`src/rtl/id_ex_operand_stage.sv`:
```
// ID/EX pipeline register with EX/MEM and MEM/WB operand forwarding, load-use stall
// detection with bubble insertion, branch flush, and a saturating stall-cycle counter.
module id_ex_operand_stage #(
  parameter int unsigned DATA_W   = 32,
  parameter int unsigned REG_AW   = 5,
  parameter int unsigned STALL_CW = 16
) (
  input  logic                clk,
  input  logic                rst,
  input  logic                id_valid,
  input  logic [REG_AW-1:0]   id_rs,
  input  logic [REG_AW-1:0]   id_rt,
  input  logic [REG_AW-1:0]   id_rd,
  input  logic [DATA_W-1:0]   id_rdata1,
  input  logic [DATA_W-1:0]   id_rdata2,
  input  logic [DATA_W-1:0]   id_imm,
  input  logic                id_alusrc,
  input  logic                id_uses_rt,
  input  logic [3:0]          id_aluop,
  input  logic                id_regwrite,
  input  logic                id_memread,
  input  logic                id_memwrite,
  input  logic                flush,
  input  logic                exmem_regwrite,
  input  logic [REG_AW-1:0]   exmem_rd,
  input  logic [DATA_W-1:0]   exmem_result,
  input  logic                memwb_regwrite,
  input  logic [REG_AW-1:0]   memwb_rd,
  input  logic [DATA_W-1:0]   memwb_result,
  output logic [DATA_W-1:0]   operand1,
  output logic [DATA_W-1:0]   operand2,
  output logic [3:0]          ALUOP,
  output logic                ex_valid,
  output logic                ex_regwrite,
  output logic                ex_memread,
  output logic                ex_memwrite,
  output logic [REG_AW-1:0]   ex_rd,
  output logic [DATA_W-1:0]   ex_store_data,
  output logic                stall,
  output logic [STALL_CW-1:0] stall_count
);

  logic                ex_valid_q, ex_valid_d;
  logic                ex_regwrite_q, ex_regwrite_d;
  logic                ex_memread_q, ex_memread_d;
  logic                ex_memwrite_q, ex_memwrite_d;
  logic                alusrc_q, alusrc_d;
  logic [3:0]          aluop_q, aluop_d;
  logic [REG_AW-1:0]   ex_rd_q, ex_rd_d;
  logic [REG_AW-1:0]   rs_q, rs_d;
  logic [REG_AW-1:0]   rt_q, rt_d;
  logic [DATA_W-1:0]   rdata1_q, rdata1_d;
  logic [DATA_W-1:0]   rdata2_q, rdata2_d;
  logic [DATA_W-1:0]   imm_q, imm_d;
  logic [STALL_CW-1:0] stall_count_q, stall_count_d;
  logic [DATA_W-1:0]   fwd_rs, fwd_rt;

  // Register 0 is hardwired, so a load targeting it can never create a hazard.
  always_comb begin
    stall = ex_valid_q & ex_memread_q & (ex_rd_q != '0) & id_valid & ~flush &
            ((ex_rd_q == id_rs) | (id_uses_rt & (ex_rd_q == id_rt)));
  end

  always_comb begin
    ex_valid_d    = ex_valid_q;
    ex_regwrite_d = ex_regwrite_q;
    ex_memread_d  = ex_memread_q;
    ex_memwrite_d = ex_memwrite_q;
    alusrc_d      = alusrc_q;
    aluop_d       = aluop_q;
    ex_rd_d       = ex_rd_q;
    rs_d          = rs_q;
    rt_d          = rt_q;
    rdata1_d      = rdata1_q;
    rdata2_d      = rdata2_q;
    imm_d         = imm_q;
    if (flush || stall) begin
      // Bubble: only control is cleared, data fields are don't-care.
      ex_valid_d    = 1'b0;
      ex_regwrite_d = 1'b0;
      ex_memread_d  = 1'b0;
      ex_memwrite_d = 1'b0;
      aluop_d       = 4'b0000;
    end else begin
      ex_valid_d    = id_valid;
      ex_regwrite_d = id_valid & id_regwrite;
      ex_memread_d  = id_valid & id_memread;
      ex_memwrite_d = id_valid & id_memwrite;
      aluop_d       = id_valid ? id_aluop : 4'b0000;
      alusrc_d      = id_alusrc;
      ex_rd_d       = id_rd;
      rs_d          = id_rs;
      rt_d          = id_rt;
      rdata1_d      = id_rdata1;
      rdata2_d      = id_rdata2;
      imm_d         = id_imm;
    end
  end

  always_comb begin
    stall_count_d = stall_count_q;
    if (stall && (stall_count_q != '1)) begin
      stall_count_d = stall_count_q + {{(STALL_CW-1){1'b0}}, 1'b1};
    end
  end

  always_ff @(posedge clk or posedge rst) begin
    if (rst) begin
      ex_valid_q    <= 1'b0;
      ex_regwrite_q <= 1'b0;
      ex_memread_q  <= 1'b0;
      ex_memwrite_q <= 1'b0;
      alusrc_q      <= 1'b0;
      aluop_q       <= 4'b0000;
      ex_rd_q       <= '0;
      rs_q          <= '0;
      rt_q          <= '0;
      rdata1_q      <= '0;
      rdata2_q      <= '0;
      imm_q         <= '0;
      stall_count_q <= '0;
    end else begin
      ex_valid_q    <= ex_valid_d;
      ex_regwrite_q <= ex_regwrite_d;
      ex_memread_q  <= ex_memread_d;
      ex_memwrite_q <= ex_memwrite_d;
      alusrc_q      <= alusrc_d;
      aluop_q       <= aluop_d;
      ex_rd_q       <= ex_rd_d;
      rs_q          <= rs_d;
      rt_q          <= rt_d;
      rdata1_q      <= rdata1_d;
      rdata2_q      <= rdata2_d;
      imm_q         <= imm_d;
      stall_count_q <= stall_count_d;
    end
  end

  // EX/MEM is the younger producer, so it takes priority over MEM/WB.
  always_comb begin
    fwd_rs = rdata1_q;
    if (exmem_regwrite && (exmem_rd != '0) && (exmem_rd == rs_q)) begin
      fwd_rs = exmem_result;
    end else if (memwb_regwrite && (memwb_rd != '0) && (memwb_rd == rs_q)) begin
      fwd_rs = memwb_result;
    end
  end

  always_comb begin
    fwd_rt = rdata2_q;
    if (exmem_regwrite && (exmem_rd != '0) && (exmem_rd == rt_q)) begin
      fwd_rt = exmem_result;
    end else if (memwb_regwrite && (memwb_rd != '0) && (memwb_rd == rt_q)) begin
      fwd_rt = memwb_result;
    end
  end

  assign operand1      = fwd_rs;
  assign operand2      = alusrc_q ? imm_q : fwd_rt;
  assign ex_store_data = fwd_rt;
  assign ALUOP         = aluop_q;
  assign ex_valid      = ex_valid_q;
  assign ex_regwrite   = ex_regwrite_q;
  assign ex_memread    = ex_memread_q;
  assign ex_memwrite   = ex_memwrite_q;
  assign ex_rd         = ex_rd_q;
  assign stall_count   = stall_count_q;

endmodule
```
`config.mk`:
```
export PLATFORM = ihp-sg13g2
export DESIGN_NAME = id_ex_operand_stage
export DESIGN_NICKNAME = d
export VERILOG_FILES = /design/src/rtl/id_ex_operand_stage.sv
export SDC_FILE = /design/constraint.sdc
export NUM_CORES = 1
export LEC_CHECK = 0
export BUFFER_PORTS_ARGS = -buffer_cell sg13g2_buf_2
export CORE_ASPECT_RATIO = 0.9
export CORE_MARGIN = 20
export CORE_UTILIZATION = 40
export DETAILED_ROUTE_END_ITERATION = 16
export PLACE_DENSITY = 0.66
export SLEW_MARGIN = 40
export SYNTH_ARGS = -nofsm -noshare
export SYNTH_HDL_FRONTEND = slang
export SYNTH_SLANG_ARGS = --single-unit
```
`constraint.sdc`:
```
create_clock -name clk -period 3.9 [get_ports clk]
set_input_delay 0.39 -clock clk [delete_from_list [all_inputs] [get_ports clk]]
set_output_delay 0.39 -clock clk [all_outputs]
set_load 0.01 [all_outputs]
```
Yosys cells after proc, flatten, opt, wreduce, memory -nomap -nowiden

Cells that the tools add are included.

Bitwise gates (word level): 11
$add $sub $neg: 1
Shift-type cells: 0
$lt $le $gt $ge: 0
Reduce and logical (&&, ||, !) cells: 11
Muxes and demuxes: 11
Divide/modulo/power cells: 0
Equality and inequality tests: 7
Multipliers: 0

Operator list:

| operator                                                        | number |
|---|---|
| 32-bit 2-to-1 mux                                               | 5 |
| 5-bit == test                                                   | 6 |
| 16-bit by 1-bit adder with 16-bit output, second input constant | 1 |
| 16-bit inequality test, second input constant                   | 1 |
| 5-bit nonzero test                                              | 3 |
| 1-bit bitwise AND                                               | 9 |
| 4-bit 2-to-1 mux                                                | 2 |
| 1-bit logical AND                                               | 7 |
| 1-bit 2-to-1 mux                                                | 4 |
| 1-bit logical OR                                                | 1 |
| 1-bit NOT                                                       | 1 |
| 1-bit OR                                                        | 1 |

RAM bits: 0
Bits in latches: 0
Logic and storage cells: 54
Memory bits (read-only): 0
Bits in registers: 136
Output and inout bits: 126
Input port bits: 200
Memories kept: 0

Depth between registers and ports, before layout

Gate-level depths: netlist of the first run.

Depth after elaboration: 7
Gate-level depth with buffers: 9

Worst setup path before layout of the first run

OpenSTA, ideal clock, no wires.

Path type: input to output
From: input memwb_rd[2]
To: output operand2[10]
Stages on the path: 7
Data arrival time: 1.385 ns
Path slack: 2.125 ns
Cells stage by stage: xor2_1 -> nor4_2 -> and2_1 -> buf_8 -> buf_16 -> a221oi_1 -> o21ai_1

Longest elaborated chain between the ends: 6

Ends and longest elaborated chain:

| what                | line | text |
|---|---|---|
| from (decl)         | 28   | `input logic [REG_AW-1:0] memwb_rd,` |
| 5-bit nonzero test  | 153  | `end else if (memwb_regwrite && (memwb_rd != '0) && (memwb_rd == rt_q)) begin` |
| 1-bit logical AND   | 153  |  |
| 1-bit logical AND * | 153  |  |
| 32-bit 2-to-1 mux * | 153  |  |
| 32-bit 2-to-1 mux * | 151  | `if (exmem_regwrite && (exmem_rd != '0) && (exmem_rd == rt_q)) begin` |
| 32-bit 2-to-1 mux * | 159  | `assign operand2 = alusrc_q ? imm_q : fwd_rt;` |
| to (decl)           | 31   | `output logic [DATA_W-1:0] operand2,` |

Mark *: on every way between the ends. The rest lies on a longest branch, timed or not.

Worst setup path after layout of the first run

From: register rt_q[4]
To: output operand2[16]

Longest elaborated chain between the ends: 5

Ends and longest elaborated chain:

| what                   | line | text |
|---|---|---|
| from (decl)            | 51   | `logic [REG_AW-1:0] rt_q, rt_d;` |
| from (signal assigned) | 131  | `rt_q <= rt_d;` |
| 5-bit == test          | 153  |  |
| 1-bit logical AND      | 153  |  |
| 32-bit 2-to-1 mux      | 153  |  |
| 32-bit 2-to-1 mux *    | 151  |  |
| 32-bit 2-to-1 mux *    | 159  |  |

Marked as above.

==> flow_summary.toml, run 1 <==
[run_status]
status = "finished, violations left"
violations = "max-fanout violations"

[cells_and_area]
final_common_cell = "buf_2"
drive_above_1_share = 0.326
layout.nets = 1381
diodes = 0
regArea_um2 = 6660
final_cell_mix = "buf_2, mux2_1, dfrbpq_1"
fillers = 2009
area_growth_pct = 28.3
multi_input_area_um2 = 6580
finalInstanceArea_um2 = 18900

[critical_path]
cp_num_buf_inv = 3
path_cells = "or2_1 -> a221oi_1 -> and2_1 -> buf_1 -> buf_1 -> a221oi_1 -> o21ai_1 -> buf_2"
cp_max_fo = 8
cp_slowest_cell = "a221oi_1"
cp_num_cells = 8
crit_required_ns = 3.51
rr_startpoint = "ex_rd[3]"
slowest_delay_ns = 0.51
critPathKind = "flop to output pin"
arrival_ns = 2.44
crit_family = "compound AO/OA/AOI/OAI gates"
startpoint = "rt_q[4]"
cp-end-kind = "output pin"
start_kind = "flop"
r2r_cells = 8

[cts]
cts_buffers = 49
clk_pin_slew_ns = 0.02
clock-sinks = 136
clockBufferDepth = 3
htree_num_levels = 5
cts-root-buf = "buf_8"
cts_setup_buffers = 0
cts_resized = 0
tritoncts = "built"
worstSkewPairLatency_ns = 0.37
cts_hold_buffers = 0

[grt]
grt_pass1_vias = 7790
grt_antenna_before_repair = 0
overflow = 0
track_usage = 0.0982
grt_pass1_wl_um = 58600
grt_max_degree = 17

[sta]
drv_fanout = 1
slew_headroom = 0.686
holdWs_ns = 0.182
skew_ns = 0.00654
hold_viol = 0
setup_violations = 0
finalWorstPathRequiredPeriod_ns = 2.83
setup_tns_ns = 0
fmax_mhz = 354
rsz0062_at_grt = "no"
tightest_slew_ns = 0.786
finalMaxSlewViolations = 0
period_share = 0.725

[logic_synthesis]
synthTopCellsByArea = "dfrbpq_1, mux2_1, a21oi_1"
syn_inst = 766
yosysUniqueCellTypes = 31
syn_avg_cell_area_um2 = 19.2
synth_seq_cells = 136
synth_fp_nets = 966
yosys_warnings = 1
synth_top_cell_by_area = "dfrbpq_1"
yosysSeqAreaShare = 0.452
yosysTopAreaCellShare = 0.452
synth_area_um2 = 14700

[floorplanning]
die_x_um = 242
die_height_um = 222
ios = 326
tapCellCount = 0
core-area_um2 = 35900
die_area_um2 = 53800
initial_core_util = 0.410
rows = 47

[place]
place_congestion = 0.588
post-dp-hpwl_um = 33900
portBuffers = 325
placed_area_um2 = 17300

[detailed_routing]
postRouteAntennaNets = 0
via_per_inst = 5.90
drtPass1Iterations = 4
wl_metal3_um = 19500
drc = 0
wl_metal2_um = 20500
vias = 6999
wire_per_inst_um = 34.3
drt_wl_total_um = 40700
wl_metal4_um = 729
drt_iter0_markers = 242

[pwr]
leakagePower_uw = 1.20
vdd_drop_max_v = 0.00988
p_per_area_nw_per_um2 = 231
p_total_uw = 4360

[run]
drv_cap = 0

[hold_path]
holdPathStages = 2
hp-class = "input port to flop"
hp-start = "id_aluop[0]"
==> area by class of cell <==
type / instances / area share
inverters: 76 / 0.0219
repair buffers: 424 / 0.195
clock inverters: 8 / 0.00231
flip-flops and latches: 136 / 0.353
clock buffers: 49 / 0.0796
multi-input cells: 494 / 0.348
==> sequential cells by signal (all words and copies together) (netlist names), 4 cells and up <==
register	count
ALUOP	4
rdata2_q	32
rt_q	5
stall_count	16
imm_q	32
rs_q	5
ex_rd	5
rdata1_q	32
==> synth_stat cells (all sizes together) <==
cell type    number
or2               2
nand2            46
or3               1
nand4             4
xnor2            14
and4              6
a21o              3
a21oi            68
and3             11
mux2            177
inv              76
nor2              3
dlygate4sd2       3
dfrbpq          136
a221oi           34
nor4              9
and2              4
nor3             14
xor2             26
a22oi             1
buf              57
nand3             5
o21ai            65
nand2b            1
==> layer usage <==
metal   GRT usage  vias up  part of all wire
Metal1          -     3651                 -
Metal4    0.00377        0             0.018
Metal2      0.226     3253              0.50
Metal3      0.169       95              0.48
Metal5          0        -                 0
==> power breakdown <==
group	internal (uW)	total (uW)	switching (uW)
logic	296	595	299
registers	1990	2040	47.3
clock network	1220	1730	504
==> cell families (layout without fill, tap and decap cells) <==
family	Yosys count	count (layout)	share of synthesized area
AND/OR/NAND/NOR	106	106	0.0697
AO/OA/AOI/OAI	171	171	0.119
multiplexers	177	177	0.218
buffers and inverters	136	557	0.101
flip-flops	136	136	0.452
XOR/XNOR	40	40	0.0394
==> metrics by stage <==
step | setup WS (ns) | instances | util
final | 1.07 | 1187 | 0.526
after global routing | 0.769 | 1187 | 0.526
after CTS | 0.962 | 1187 | 0.526
after detailed placement | 1.10 | 1130 | 0.483
after global placement | 1.14 | 1130 | 0.483
after floorplan | 0.980 | 766 | -
==> worst reg2reg max path, delay by kind of cell, from the launching register on <==
kind          cells  stage delay, ns
mux               1            0.21
simple gates      4            0.91
buf+inv           3            0.73
flops             1            0.23
==> path summary, 6_finish.rpt <==
kind                       slack (ns)        endpoint
min                              0.18        ALUOP[0]
max                              1.07    operand2[16]
max in group asynchronous        2.55     rdata2_q[1]
max reg2reg                      1.71    rdata1_q[20]
min in group asynchronous        0.41    rdata1_q[23]
min reg2reg                      0.28  stall_count[4]
No activity file was read; power rests on OpenSTA's default activity.
==> run 2, diff against run 1 <==
--- a/config.mk
+++ b/config.mk
@@ -5,12 +5,13 @@
 export SDC_FILE = /design/constraint.sdc
 export NUM_CORES = 1
 export LEC_CHECK = 0
+export ABC_AREA = 1
 export BUFFER_PORTS_ARGS = -buffer_cell sg13g2_buf_2
 export CORE_ASPECT_RATIO = 0.9
 export CORE_MARGIN = 20
 export CORE_UTILIZATION = 40
 export DETAILED_ROUTE_END_ITERATION = 16
-export PLACE_DENSITY = 0.66
+export PLACE_DENSITY = 0.67
 export SLEW_MARGIN = 40
 export SYNTH_ARGS = -nofsm -noshare
 export SYNTH_HDL_FRONTEND = slang
==> constraint.sdc (replaced) <==
create_clock -name clk -period 2.9 [get_ports clk]
set_input_delay 0.29 -clock clk [delete_from_list [all_inputs] [get_ports clk]]
set_output_delay 0.29 -clock clk [all_outputs]
set_load 0.01 [all_outputs]
==> run 2 against run 1 <==
Largest cell class unchanged. Power is 31% higher. Critical path depth grew 2. Critical endpoint is now operand2[22]. Area after synthesis down 7.5%. The flow still finishes with violations (max-fanout violations). Via count is 1.7% higher. Clock skew shrank 0.0010 ns. Worst setup slack got worse by 0.59 ns. Count of clock-buffer cells in the layout is the same. Synthesized cell count is 13% higher. Sequential share of layout area is 0.91 points higher. Cell count grew 8.8%. Clock power increased by 34%.
==> flow_summary.toml, run 2 <==
[detailed_routing]
via_per_inst = 5.51
vias = 7117
drc = 0
postRouteAntennaNets = 0
drt_wl_total_um = 37200
wl_metal3_um = 18400
wl_metal4_um = 619
drtPass1Iterations = 4
wire_per_inst_um = 28.8
drt_iter0_markers = 307
wl_metal2_um = 18200

[floorplanning]
core-area_um2 = 33000
die_x_um = 235
die_height_um = 215
initial_core_util = 0.413
ios = 326
die_area_um2 = 50400
rows = 45
tapCellCount = 0

[cts]
clock-sinks = 136
clockBufferDepth = 3
cts-root-buf = "buf_8"
clk_pin_slew_ns = 0.03
worstSkewPairLatency_ns = 0.37
tritoncts = "built"
cts_setup_buffers = 0
cts_buffers = 49
cts_hold_buffers = 0
cts_resized = 0
htree_num_levels = 5

[sta]
skew_ns = 0.00551
fmax_mhz = 413
finalMaxSlewViolations = 0
period_share = 0.834
setup_tns_ns = 0
rsz0062_at_grt = "no"
tightest_slew_ns = 0.440
finalWorstPathRequiredPeriod_ns = 2.42
hold_viol = 0
slew_headroom = 0.825
drv_fanout = 1
setup_violations = 0

[logic_synthesis]
yosysTopAreaCellShare = 0.489
syn_inst = 863
synthTopCellsByArea = "dfrbpq_1, mux2_1, o21ai_1"
syn_avg_cell_area_um2 = 15.8
synth_seq_cells = 136
synth.most_common_cell = "dfrbpq_1"
synth_top_cell_by_area = "dfrbpq_1"
yosysUniqueCellTypes = 24
synth-main-ff-cell = "dfrbpq_1"
synth_fp_nets = 1063
synthTopCellsByCount = "dfrbpq_1, inv_1, nand2_1"
yosysSeqAreaShare = 0.489
yosys_warnings = 1
synth_area_um2 = 13600

[grt]
grt_pass1_wl_um = 54300
grt_antenna_before_repair = 0
grt_max_degree = 17
overflow = 0
track_usage = 0.0958
grt_pass1_vias = 7529

[cells_and_area]
final_cell_mix = "buf_2, dfrbpq_1, inv_1"
area_growth_pct = 35.2
diodes = 0
utilization = 0.558
finalInstanceArea_um2 = 18400
final_common_cell = "buf_2"
drive_above_1_share = 0.314
reg_top3 = "imm_q x32, rdata1_q x32, rdata2_q x32"
layout.nets = 1486

[run]
drv_cap = 0

[pwr]
vdd_drop_max_v = 0.00774
p_total_uw = 5730
p_per_area_nw_per_um2 = 311
leakagePower_uw = 1.04

[place]
portBuffers = 325
place_congestion = 0.618
post-dp-hpwl_um = 30900
placed_area_um2 = 16900

[critical_path]
cp_max_fo = 8
arrival_ns = 2.13
rr_startpoint = "stall_count[1]"
crit_required_ns = 2.61
cp-end-kind = "output pin"
path_cells = "xnor2_1 -> nand4_1 -> nor3_1 -> buf_2 -> buf_2 -> a21oi_1 -> a22oi_1 -> nand2_1 -> o21ai_1 -> buf_2"
cpMostUsedCell = "buf_2"
slowest_delay_ns = 0.37
start_kind = "flop"
critPathKind = "flop to output pin"
cp_slowest_cell = "nor3_1"
startpoint = "rt_q[1]"

[hold_path]
hp-start = "id_regwrite"
hp-class = "input port to flop"

[run_status]
violations = "max-fanout violations"
status = "finished, violations left"
[run 2: changes by cell type in the layout (fill, tap and decap cells not counted), moves of 12 or more]
cell,before,now
a221oi_1,34,2
a22oi_1,1,35
inv_1,84,97
mux2_1,176,71
nand2_1,46,85
nand2_2,0,22
nand2b_1,1,64
nand3_1,5,52
nor2_1,3,43
xor2_1,26,14
[run 2: logic make-up (layout without fill, tap and decap cells)]
family	count (synthesis)	in the layout	synth area share
flops	136	136	0.489
xor+xnor	32	32	0.0341
buf+inv	145	574	0.0693
compound gates	183	183	0.127
simple gates	296	296	0.185
mux	71	71	0.0946
[run 2: per-layer routing]
layer / track usage / part of all wire / up-vias
Metal5: 0 / 0 / -
Metal4: 0 / 0.017 / 0
Metal3: 0.172 / 0.50 / 79
Metal2: 0.215 / 0.49 / 3208
Metal1: - / - / 3830
[run 2: final cells by class]
cell class | count | area, um^2
inverter | 90 | 492
timing repair buffer | 427 | 3700
clock buffer | 49 | 1500
multi-input combinational | 582 | 6010
fill | 1863 | 14600
clock inverter | 8 | 43.5
sequential | 136 | 6660
[run 2: where the power goes]
group | total [uW] | internal, uW | switching, uW
Combinational | 700 | 345 | 354
Clock | 2320 | 1640 | 677
Sequential | 2710 | 2660 | 49.3
[run 2: critical path, delay by kind of cell (launching register included)]
family	cells	cell delay, ns
compound gates	3	0.33
xor+xnor	1	0.11
buf+inv	3	0.51
flops	1	0.22
simple gates	3	0.59
[run 2: final timing paths]
kind	to	slack [ns]	depth (start not counted)
max	operand2[22]	0.48	10
min	ex_regwrite	0.08	2
max reg2reg	stall_count[0]	0.64	11
min reg2reg	imm_q[23]	0.29	2
max in group asynchronous	stall_count[6]	1.79	5
min in group asynchronous	rdata2_q[0]	0.30	2
[run 2: per-stage QoR]
step	setup WS (ns)	hold slack [ns]	instances
finish	0.481	0.0752	1292
CTS	0.416	0.0475	1292
global placement	0.709	0.281	1235
floorplan	0.0797	0.271	863
global route	0.249	0.0454	1292
detailed placement	0.642	0.286	1235
==> run 3, diff against run 2 <==
--- a/config.mk
+++ b/config.mk
@@ -11,7 +11,7 @@
 export CORE_MARGIN = 20
 export CORE_UTILIZATION = 40
 export DETAILED_ROUTE_END_ITERATION = 16
-export PLACE_DENSITY = 0.67
+export PLACE_DENSITY = 0.7
 export SLEW_MARGIN = 40
 export SYNTH_ARGS = -nofsm -noshare
 export SYNTH_HDL_FRONTEND = slang
==> constraint.sdc (replaced) <==
create_clock -name clk -period 2.2 [get_ports clk]
set_input_delay 0.22 -clock clk [delete_from_list [all_inputs] [get_ports clk]]
set_output_delay 0.22 -clock clk [all_outputs]
set_load 0.01 [all_outputs]
==> run 3 against run 2 <==
The run still ends with max-fanout violations unresolved. First-iteration DRC count decreased by 15%. Power rose by 33%. Count of clock-buffer cells in the layout unchanged. Die area unchanged. Non-clock buffer count increased by 33. Highest routed layer unchanged. Worst setup slack worse by 0.31 ns. Critical path depth increased by 2. Largest power group unchanged. Critical endpoint is now operand2[7]. Clock skew grew 0.0055 ns. Global-route usage increased by 0.27 points. Combinational power is 37% higher. Hold slack got worse by 0.047 ns. Via count increased by 2.0%.
==> flow_summary.toml, run 3 (synthesized netlist as in run 2, its figures left out) <==
[cells_and_area]
regArea_um2 = 6670
area_growth_pct = 39.4
drive_above_1_share = 0.330
multi_input_area_um2 = 6020
layout.nets = 1519
finalInstanceArea_um2 = 19000
fillers = 1785
diodes = 0
final_common_cell = "buf_2"
reg_top3 = "imm_q x32, rdata1_q x32, rdata2_q x32"
final_cell_mix = "buf_2, dfrbpq_1, inv_1"

[floorplanning]
core-area_um2 = 33000
die_height_um = 215
die_area_um2 = 50400
tapCellCount = 0
die_x_um = 235
initial_core_util = 0.413
rows = 45
ios = 326

[grt]
grt_antenna_before_repair = 0
grt_pass1_wl_um = 55700
overflow = 0
track_usage = 0.0985
grt_max_degree = 17
grt_pass1_vias = 7605

[critical_path]
cp-end-kind = "output pin"
start_kind = "flop"
cp_max_fo = 8
arrival_ns = 1.81
cp_slowest_cell = "dfrbpq_1"
path_cells = "xnor2_1 -> nand4_1 -> nor3_2 -> buf_8 -> buf_8 -> buf_2 -> buf_1 -> a21oi_1 -> a22oi_1 -> nand2_1 -> o21ai_1 -> buf_2"
crit_required_ns = 1.98
slowest_delay_ns = 0.21
critPathKind = "flop to output pin"

[pwr]
leakagePower_uw = 1.02
p_per_area_nw_per_um2 = 401
intPower_uw = 6160
sequentialPowerShare = 0.470
p_total_uw = 7610
swShare = 0.190
power_frac_comb = 0.127
p_clk_frac = 0.403
net-switching-power_uw = 1450
vdd_drop_max_v = 0.00864

[sta]
fmax_mhz = 493
finalWorstPathRequiredPeriod_ns = 2.03
post-route-worst-setup-slack_ns = 0.171
setup_violations = 0
slew_headroom = 0.839
rsz0062_at_grt = "no"
period_share = 0.922
finalMaxSlewViolations = 0
setup_tns_ns = 0
tightest_slew_ns = 0.404
drv_fanout = 1
holdWs_ns = 0.0284
skew_ns = 0.0110
hold_viol = 0

[detailed_routing]
via_per_inst = 5.48
postRouteAntennaNets = 0
wire_per_inst_um = 28.9
wl_metal3_um = 18200
wl_metal2_um = 19400
vias = 7256
wl_metal4_um = 735
drt_wl_total_um = 38300
drt_iter0_markers = 261
drtPass1Iterations = 4
drc = 0

[place]
place_congestion = 0.617
post-dp-hpwl_um = 31400
placed_area_um2 = 17100
portBuffers = 325
dpl_worst_slack_ns = 0.191

[run_status]
violations = "max-fanout violations"
status = "finished, violations left"

[cts]
clk_pin_slew_ns = 0.03
tritoncts = "built"
cts_buffers = 49
clockBufferDepth = 3
cts-root-buf = "buf_8"
clock-sinks = 136
htree_num_levels = 5
worstSkewPairLatency_ns = 0.38

[hold_path]
hp-class = "input port to flop"

[run]
drv_cap = 0
-- run 3: per-layer routing --
metal / vias to the layer above / track usage / part of all wire
Metal5: - / 0 / 0
Metal1: 3901 / - / -
Metal2: 3241 / 0.231 / 0.51
Metal3: 114 / 0.168 / 0.47
Metal4: 0 / 0.00186 / 0.019
-- run 3: layout make-up --
| type | count | area share |
|---|---|---|
| clock buffer | 49 | 0.0792 |
| sequential | 136 | 0.351 |
| multi-input combinational | 582 | 0.317 |
| clock inverter | 8 | 0.00229 |
| timing repair buffer | 460 | 0.223 |
| inverter | 90 | 0.0264 |
-- run 3: worst max-delay path, delay by kind of cell, from the launching register on --
family,cells,cell delay (ns)
xor+xnor,1,0.10
compound gates,3,0.25
simple gates,3,0.36
buf+inv,5,0.50
flops,1,0.21
-- run 3: power groups by stage --
stage                     Combinational, uW  Clock (uW)  Sequential [uW]
after global placement                  930           0             3600
after CTS                               953        3090             3580
after detailed placement                939           0             3600
final                                   962        3060             3580
after floorplan                         480           0             3590
after global routing                   1050        3220             3590
-- run 3: worst paths after layout --
path / from / endpoint / slack, ns / cells after the start
max in group asynchronous: rst / imm_q[14] / 1.39 / 5
setup reg to reg: stall_count[1] / stall_count[11] / 0.20 / 11
hold / removal: id_imm[25] / imm_q[25] / 0.03 / 3
min in group asynchronous: rst / imm_q[27] / 0.29 / 3
setup / recovery: rt_q[0] / operand2[7] / 0.17 / 12
hold reg to reg: imm_q[7] / imm_q[7] / 0.29 / 2
-- run 3: what timing repair did --
action                                 in CTS  in global routing
hold buffers                                7                  8
gates resized for setup                     4                 17
pin swaps                                   0                  7
setup buffers                               0                  5
setup endpoints to repair                  16                 53
endpoints found under the hold margin       7                  8
-- run 3: stage by stage --
stage | cells | utilization
finish | 1325 | 0.575
global route | 1325 | 0.575
CTS | 1312 | 0.568
detailed placement | 1248 | 0.517
global placement | 1248 | 0.517
floorplan | 863 | -
